**src/rtl/rpn_engine.sv**
```systemverilog
// rpn_engine: stack-based RPN calculator. Commands are accepted in IDLE.
// Binary ops walk FETCH -> EXEC -> WRITE. Every other command goes straight
// to WRITE, and the stack update is committed on the edge that leaves WRITE.
module rpn_engine #(
  parameter int WIDTH = 16,
  parameter int DEPTH = 16,
  localparam int CW = $clog2(DEPTH + 1)
) (
  input  logic             clk,
  input  logic             rst,
  input  logic             op_valid,
  output logic             op_ready,
  input  logic [3:0]       op,
  input  logic [WIDTH-1:0] val,
  output logic [WIDTH-1:0] top,
  output logic [WIDTH-1:0] next,
  output logic [CW-1:0]    count,
  output logic             done,
  output logic             err_under,
  output logic             err_over
);

  localparam int IW = $clog2(DEPTH);
  localparam logic [CW-1:0]  ONE    = CW'(1);
  localparam logic [CW-1:0]  TWO    = CW'(2);
  localparam logic [CW-1:0]  FULL   = CW'(DEPTH);
  localparam logic [WIDTH:0] SH_LIM = (WIDTH + 1)'(WIDTH);

  localparam logic [3:0] OP_PUSH  = 4'h0;
  localparam logic [3:0] OP_POP   = 4'h1;
  localparam logic [3:0] OP_ADD   = 4'h2;
  localparam logic [3:0] OP_SUB   = 4'h3;
  localparam logic [3:0] OP_SHL   = 4'h4;
  localparam logic [3:0] OP_SHR   = 4'h5;
  localparam logic [3:0] OP_SLTU  = 4'h6;
  localparam logic [3:0] OP_AND   = 4'h7;
  localparam logic [3:0] OP_OR    = 4'h8;
  localparam logic [3:0] OP_NOR   = 4'h9;
  localparam logic [3:0] OP_XOR   = 4'hA;
  localparam logic [3:0] OP_MUL   = 4'hB;
  localparam logic [3:0] OP_SWAP  = 4'hC;
  localparam logic [3:0] OP_DUP   = 4'hD;
  localparam logic [3:0] OP_CLEAR = 4'hE;

  typedef enum logic [1:0] {S_IDLE, S_FETCH, S_EXEC, S_WRITE} state_t;

  state_t             state_q, state_d;
  logic [3:0]         op_q, op_d;
  logic [WIDTH-1:0]   val_q, val_d;
  logic [WIDTH-1:0]   a_q, a_d;      // second entry (left operand)
  logic [WIDTH-1:0]   b_q, b_d;      // top entry (right operand)
  logic [WIDTH-1:0]   res_q, res_d;
  logic [CW-1:0]      count_q, count_d;
  logic               done_q, done_d;
  logic               eu_q, eu_d;
  logic               eo_q, eo_d;
  logic [WIDTH-1:0]   stk_q [DEPTH];
  logic [WIDTH-1:0]   stk_d [DEPTH];

  logic [WIDTH-1:0]   top_w, next_w, alu_w;
  logic [IW-1:0]      idx_top, idx_nxt, idx_new;

  function automatic logic is_bin(input logic [3:0] o);
    return (o >= OP_ADD) && (o <= OP_MUL);
  endfunction

  assign idx_top = IW'(count_q - ONE);
  assign idx_nxt = IW'(count_q - TWO);
  assign idx_new = IW'(count_q);

  // Visible stack view: zero for entries that do not exist.
  always_comb begin
    top_w  = (count_q != '0)  ? stk_q[idx_top] : '0;
    next_w = (count_q >= TWO) ? stk_q[idx_nxt] : '0;
  end

  // ALU on the latched operands; a shift amount of WIDTH or more gives 0.
  always_comb begin
    alu_w = '0;
    case (op_q)
      OP_ADD:  alu_w = a_q + b_q;
      OP_SUB:  alu_w = a_q - b_q;
      OP_SHL:  alu_w = ({1'b0, b_q} >= SH_LIM) ? '0 : (a_q << b_q);
      OP_SHR:  alu_w = ({1'b0, b_q} >= SH_LIM) ? '0 : (a_q >> b_q);
      OP_SLTU: alu_w = {{(WIDTH-1){1'b0}}, (a_q < b_q)};
      OP_AND:  alu_w = a_q & b_q;
      OP_OR:   alu_w = a_q | b_q;
      OP_NOR:  alu_w = ~(a_q | b_q);
      OP_XOR:  alu_w = a_q ^ b_q;
      OP_MUL:  alu_w = a_q * b_q;
      default: alu_w = '0;
    endcase
  end

  // Next-state and commit logic for the command FSM and the stack.
  always_comb begin
    state_d = state_q;
    op_d    = op_q;
    val_d   = val_q;
    a_d     = a_q;
    b_d     = b_q;
    res_d   = res_q;
    count_d = count_q;
    done_d  = 1'b0;
    eu_d    = eu_q;
    eo_d    = eo_q;
    stk_d   = stk_q;
    case (state_q)
      S_IDLE: begin
        if (op_valid) begin
          op_d    = op;
          val_d   = val;
          state_d = (is_bin(op) && count_q >= TWO) ? S_FETCH : S_WRITE;
        end
      end
      S_FETCH: begin
        a_d     = next_w;
        b_d     = top_w;
        state_d = S_EXEC;
      end
      S_EXEC: begin
        res_d   = alu_w;
        state_d = S_WRITE;
      end
      S_WRITE: begin
        done_d  = 1'b1;
        state_d = S_IDLE;
        if (is_bin(op_q)) begin
          if (count_q < TWO) eu_d = 1'b1;
          else begin
            stk_d[idx_nxt] = res_q;
            count_d        = count_q - ONE;
          end
        end else begin
          case (op_q)
            OP_PUSH: begin
              if (count_q == FULL) eo_d = 1'b1;
              else begin
                stk_d[idx_new] = val_q;
                count_d        = count_q + ONE;
              end
            end
            OP_POP: begin
              if (count_q == '0) eu_d = 1'b1;
              else count_d = count_q - ONE;
            end
            OP_SWAP: begin
              if (count_q < TWO) eu_d = 1'b1;
              else begin
                stk_d[idx_top] = next_w;
                stk_d[idx_nxt] = top_w;
              end
            end
            OP_DUP: begin
              if (count_q == '0) eu_d = 1'b1;
              else if (count_q == FULL) eo_d = 1'b1;
              else begin
                stk_d[idx_new] = top_w;
                count_d        = count_q + ONE;
              end
            end
            OP_CLEAR: begin
              count_d = '0;
              eu_d    = 1'b0;
              eo_d    = 1'b0;
            end
            default: ;  // NOP
          endcase
        end
      end
      default: state_d = S_IDLE;
    endcase
  end

  // Control state with synchronous active-low reset; aborts any command.
  always_ff @(posedge clk) begin
    if (!rst) begin
      state_q <= S_IDLE;
      op_q    <= '0;
      val_q   <= '0;
      a_q     <= '0;
      b_q     <= '0;
      res_q   <= '0;
      count_q <= '0;
      done_q  <= 1'b0;
      eu_q    <= 1'b0;
      eo_q    <= 1'b0;
    end else begin
      state_q <= state_d;
      op_q    <= op_d;
      val_q   <= val_d;
      a_q     <= a_d;
      b_q     <= b_d;
      res_q   <= res_d;
      count_q <= count_d;
      done_q  <= done_d;
      eu_q    <= eu_d;
      eo_q    <= eo_d;
    end
  end

  // Stack storage; contents are hidden while count is 0, so no reset.
  always_ff @(posedge clk) begin
    stk_q <= stk_d;
  end

  assign op_ready  = (state_q == S_IDLE);
  assign top       = top_w;
  assign next      = next_w;
  assign count     = count_q;
  assign done      = done_q;
  assign err_under = eu_q;
  assign err_over  = eo_q;

endmodule

```
**config.mk**
```make
export PLATFORM = ihp-sg13g2
export DESIGN_NAME = rpn_engine
export DESIGN_NICKNAME = d
export VERILOG_FILES = /design/src/rtl/rpn_engine.sv
export SDC_FILE = /design/constraint.sdc
export NUM_CORES = 2
export LEC_CHECK = 0
export ABC_AREA = 1
export BUFFER_PORTS_ARGS = -buffer_cell sg13g2_buf_2
export CAP_MARGIN = 20
export CORE_AREA = 20 20 421 324
export CTS_BUF_LIST = sg13g2_buf_4
export DETAILED_ROUTE_END_ITERATION = 10
export DIE_AREA = 0 0 441 344
export PLACE_DENSITY = 0.73
export SKIP_CTS_REPAIR_TIMING = 1
export SYNTH_ARGS = -nofsm -noshare
export SYNTH_HDL_FRONTEND = slang
export SYNTH_SLANG_ARGS = --single-unit
```
**constraint.sdc**
```tcl
create_clock -name clk -period 7.25 [get_ports clk]
set_input_delay 1.45 -clock clk [delete_from_list [all_inputs] [get_ports clk]]
set_output_delay 1.45 -clock clk [all_outputs]
set_load 0.01 [all_outputs]
```
==> tab_implementation.tex <==
\begin{tabular}{lr}
\hline
Metric & Value \\
\hline
\multicolumn{2}{l}{\textbf{Place}} \\
\quad Quantity of I/O buffers inserted on ports & 63 \\
\quad Post-Place Setup Slack & 2890 ps \\
\quad Final weighted congestion in routability-driven placement & 0.642 \\
\quad Number of placed cells counting well taps & 6811 \\
\quad HPWL after detailed placement & $\sim$190000 um \\
\multicolumn{2}{l}{\textbf{Critical path}} \\
\quad Terminus of the critical flop-to-flop path & stk\_q[168]\$\_DFFE\_PP\_ \\
\quad Kind of cell with the highest combined delay on the critical path & buffers and inverters \\
\quad Category of the critical setup timing path & register to output port \\
\quad Register-to-register path setup slack & between 3000 and 4000 ps \\
\quad Worst-path cell with the longest stage delay & sg13g2\_nand2\_1 \\
\quad Crit path launch type & register \\
\quad Largest fanout on the critical path & 8 \\
\quad Data required time of the critical path & around 5800 ps \\
\quad Data arrival at the endpoint of the critical path & 3660 ps \\
\quad Max stage delay on crit path & 350 ps \\
\quad CP endpoint kind & output port \\
\quad Worst path bufs/invs & 8 \\
\quad Length in cells of the worst reg-to-reg path & 19 \\
\quad Crit Reg-Reg Startpoint & count[2]\$\_SDFFE\_PN0P\_ \\
\quad Cell breakdown of the critical path & buf\_1 > nand2\_1 > nor2b\_1 > buf\_1 > nor2\_1 > nand2\_1 > inv\_1 > buf\_1 > buf\_1 > buf\_1 > nand2\_1 > nand3\_1 > nand2\_1 > inv\_1 > buf\_2 \\
\quad CP dominant cell by count & sg13g2\_buf\_1 \\
\multicolumn{2}{l}{\textbf{Run status}} \\
\quad Violated checks & max-fanout violations \\
\quad Run status & finished with violations \\
\multicolumn{2}{l}{\textbf{Yosys}} \\
\quad Mapped Cells & roughly 6300 \\
\quad Mapped Avg Cell Area & 10.8 sq um \\
\quad Largest area contributor in the synthesized netlist & sg13g2\_dfrbpq\_1 \\
\quad Post-synth top area share & 0.240 \\
\quad Yosys warning total & 1 \\
\quad Unique masters post-synth & 33 \\
\quad Synth Cell Area & around 68000 sq um \\
\quad Top post-synthesis cells by area & sg13g2\_dfrbpq\_1, sg13g2\_nand2\_1, sg13g2\_o21ai\_1 \\
\quad Sequential share of the synthesized area & 0.240 \\
\quad Post-synthesis sequential element count & $\sim$330 \\
\multicolumn{2}{l}{\textbf{CTS}} \\
\quad TritonCTS buffer count & 77 \\
\quad Depth of the CTS H-tree & 4 \\
\quad Root buffer selected by CTS & sg13g2\_buf\_4 \\
\quad Number of sinks on the clock net & 334 \\
\quad TritonCTS clock tree & done \\
\quad Insertion delay of the later-clocked pin in the worst-skew pair & 520 ps \\
\quad Clock-pin slew of the registers on the worst-case setup and hold paths & 60 ps \\
\quad Number of buffers on the longest clock path & 3 \\
\multicolumn{2}{l}{\textbf{Floorplanning}} \\
\quad Horizontal extent of the die & 441 um \\
\quad Number of standard-cell rows in the floorplan & 79 \\
\quad Height of the die & 344 um \\
\quad Full die area & 152000 sq um \\
\quad Ports & 64 \\
\quad Starting density of the core & 0.570 \\
\quad Number of well taps & 0 \\
\quad Core Region & around 120000 sq um \\
\multicolumn{2}{l}{\textbf{Power}} \\
\quad Leak pwr & 3140 nW \\
\quad Maximum VDD drop & approximately 4.7 mV \\
\quad Power density over cell area & 111 nW/um\^{}2 \\
\multicolumn{2}{l}{\textbf{GRT}} \\
\quad Overall track demand over capacity in global routing & 0.199 \\
\quad Wire length of the first global-routing pass & 346000 um \\
\quad Global route overflow & 0 \\
\quad Pin count of the biggest net entering global routing & 17 \\
\quad Via count of the first global-routing pass & 45794 \\
\quad Initial antenna violation count & 2 \\
\multicolumn{2}{l}{\textbf{Final layout}} \\
\quad Ratio of cells with drive above 1 in the final layout & 0.0299 \\
\quad Final Net Count & slightly below 7000 \\
\quad Synth-to-layout area growth & 6.35\% \\
\quad Count of antenna diodes in the layout & 0 \\
\quad Post-Layout Cell Count & 6924 \\
\multicolumn{2}{l}{\textbf{Run}} \\
\quad Count of maximum capacitance violations & 0 \\
\multicolumn{2}{l}{\textbf{Drt}} \\
\quad Detail Route Antenna Nets & 0 \\
\quad Detailed-router iteration count before antenna repair & 8 \\
\quad Avg WL per Cell & between 30 and 40 um \\
\quad DRC violations left & 0 \\
\quad Number of DRC markers after the initial detailed-route iteration & between 5000 and 6000 \\
\quad Routed via count & approximately 50000 \\
\quad Via density & between 7 and 8 \\
\quad Drt total wl & approximately 240000 um \\
\multicolumn{2}{l}{\textbf{Timing}} \\
\quad Worst-Margin Slew & 796 ps \\
\quad Final worst path period need & slightly above 5000 ps \\
\quad Max-slew headroom at the worst pin & 0.683 \\
\quad Worst Clk Skew & 39.4 ps \\
\quad Max frequency & 196 MHz \\
\quad Share of the cycle needed by the critical path after routing & 0.705 \\
\quad Post-layout worst setup margin & 2140 ps \\
\quad Number of pins with negative max-slew slack in the final report & 0 \\
\quad Total count of hold-check failures in the final report & 0 \\
\quad Setup TNS Final & 0 ps \\
\quad Final number of setup-violating endpoints & 0 \\
\quad Number of max-fanout violations in the final report & 1 \\
\quad Setup repair after global routing missed its margin & no \\
\multicolumn{2}{l}{\textbf{Min path}} \\
\quad Path category of the worst min-delay check & register to register \\
\quad WHS Path Cells & 2 \\
\quad Start point of the worst hold path & val\_q[13]\$\_SDFFE\_PN0P\_ \\
\quad Worst hold endpoint & val\_q[13]\$\_SDFFE\_PN0P\_ \\
\hline
\end{tabular}
worst register-to-register path, stage delays in order (launching register included):
cell and delay [ps]:
sg13g2_dfrbpq_1 190, sg13g2_buf_1 140, sg13g2_nand2_1 60, sg13g2_nor2b_1 400, sg13g2_inv_1 340, sg13g2_nor2_1 410
sg13g2_buf_1 390, sg13g2_nand2_1 220, sg13g2_buf_1 280, sg13g2_inv_1 220, sg13g2_buf_1 280, sg13g2_buf_1 270
sg13g2_buf_1 250, sg13g2_buf_1 190, sg13g2_nand2_1 100, sg13g2_o21ai_1 70, sg13g2_nand2_1 60, sg13g2_o21ai_1 50
sg13g2_o21ai_1 80, sg13g2_a22oi_1 80
per-stage QoR:
stage | utilization | hold slack (ps) | area, sq um | power [mW]
floorplan | - | 269 | 70600 | 5.88
global placement | 0.594 | 280 | 71100 | 6.82
detailed placement | 0.594 | 287 | 71100 | 6.89
CTS | 0.606 | 298 | 72500 | 7.82
global route | 0.606 | 317 | 72500 | 8.36
finish | 0.606 | 296 | 72500 | 8.03
cells in the mapped netlist:
| library cell | instances |
|---|---|
| sg13g2_nand4_1 | 31 |
| sg13g2_dfrbpq_1 | 334 |
| sg13g2_or2_1 | 3 |
| sg13g2_a21o_1 | 54 |
| sg13g2_buf_2 | 38 |
| sg13g2_buf_4 | 11 |
| sg13g2_a221oi_1 | 106 |
| sg13g2_a21oi_2 | 4 |
| sg13g2_nand3_1 | 277 |
| sg13g2_xor2_1 | 54 |
| sg13g2_inv_1 | 580 |
| sg13g2_tiehi | 1 |
| sg13g2_buf_8 | 17 |
| sg13g2_buf_1 | 591 |
| sg13g2_and2_1 | 20 |
| sg13g2_mux2_1 | 2 |
| sg13g2_nor2_1 | 260 |
| sg13g2_a22oi_1 | 500 |
| sg13g2_xnor2_1 | 113 |
| sg13g2_nand2b_1 | 94 |
| sg13g2_nor2b_1 | 27 |
| sg13g2_buf_16 | 10 |
| sg13g2_o21ai_1 | 931 |
| sg13g2_and3_1 | 6 |
| sg13g2_dlygate4sd2_1 | 1 |
| sg13g2_inv_4 | 3 |
| sg13g2_nand2_2 | 41 |
| sg13g2_nor4_1 | 11 |
| sg13g2_nand3b_1 | 15 |
| sg13g2_nand2_1 | 1226 |
| sg13g2_nor3_1 | 21 |
| sg13g2_inv_2 | 9 |
| sg13g2_a21oi_1 | 915 |
layout by cell type, fill, tap and decap left out, drive strengths merged:
| cell | netlist | routed |
|---|---|---|
| nand2 | 1267 | 1267 |
| o21ai | 931 | 931 |
| buf | 667 | 921 |
| a21oi | 919 | 919 |
| inv | 592 | 624 |
| a22oi | 500 | 500 |
| dfrbpq | 334 | 334 |
| tiehi | 1 | 334 |
| nand3 | 277 | 277 |
| nor2 | 260 | 260 |
| xnor2 | 113 | 113 |
| a221oi | 106 | 106 |
| nand2b | 94 | 94 |
| a21o | 54 | 54 |
| xor2 | 54 | 54 |
| nand4 | 31 | 31 |
| nor2b | 27 | 27 |
| nor3 | 21 | 21 |
| and2 | 20 | 20 |
| nand3b | 15 | 15 |
| nor4 | 11 | 11 |
| and3 | 6 | 6 |
| or2 | 3 | 3 |
| mux2 | 2 | 2 |
layer usage:
layer	global-route usage	wire length (um)	vias up
Metal5	0.0154	7980	-
Metal4	0.0317	32600	549
Metal3	0.359	117000	4308
Metal2	0.394	83600	22383
Metal1	-	-	22646
cells by family (layout without fill, tap and decap cells):
family | Yosys count | after routing | share of synthesized area
AOI/OAI and AO/OA | 2510 | 2510 | 0.359
and+or+nand+nor | 2032 | 2032 | 0.234
buffers and inverters | 1260 | 1545 | 0.131
DFF | 334 | 334 | 0.240
xor gates and xnor gates | 167 | 167 | 0.0356
muxes | 2 | 2 | 0.000532
other | 1 | 334 | 0.000106
how the worst max path moves through the flow:
stage | from | to | slack [ps] | cells after the start
floorplan | count[1]$_SDFFE_PN0P_ | next[6] | 4040 | 15
global placement | count[1]$_SDFFE_PN0P_ | next[11] | 3060 | 14
detailed placement | count[2]$_SDFFE_PN0P_ | next[11] | 2890 | 15
CTS | count[2]$_SDFFE_PN0P_ | next[11] | 2320 | 15
global route | count[2]$_SDFFE_PN0P_ | next[11] | 1990 | 15
finish | count[2]$_SDFFE_PN0P_ | next[11] | 2140 | 15
registers in the layout (all words and copies together), names as in the netlist:
register	flops
a_q	16
b_q	16
count	5
done	1
err_over	1
err_under	1
op_q	4
res_q	16
state_q	2
stk_q	256
val_q	16
where the power goes:
part | total [mW] | switching (mW) | internal (mW)
sequential | 3.95 | 0.523 | 3.43
combinational | 3.09 | 2.06 | 1.03
clock | 0.987 | 0.558 | 0.426
total | 8.03 | 3.14 | 4.89
layout make-up:
class / count / area [sq um]
multi-input combinational: 4711 / 42900
fill: 7124 / 47200
clock buffer: 81 / 1180
sequential: 334 / 16400
clock inverter: 32 / 189
timing repair buffer: 840 / 6210
inverter: 592 / 3260
tie: 334 / 2420
No activity file was read; power rests on OpenSTA's default activity.
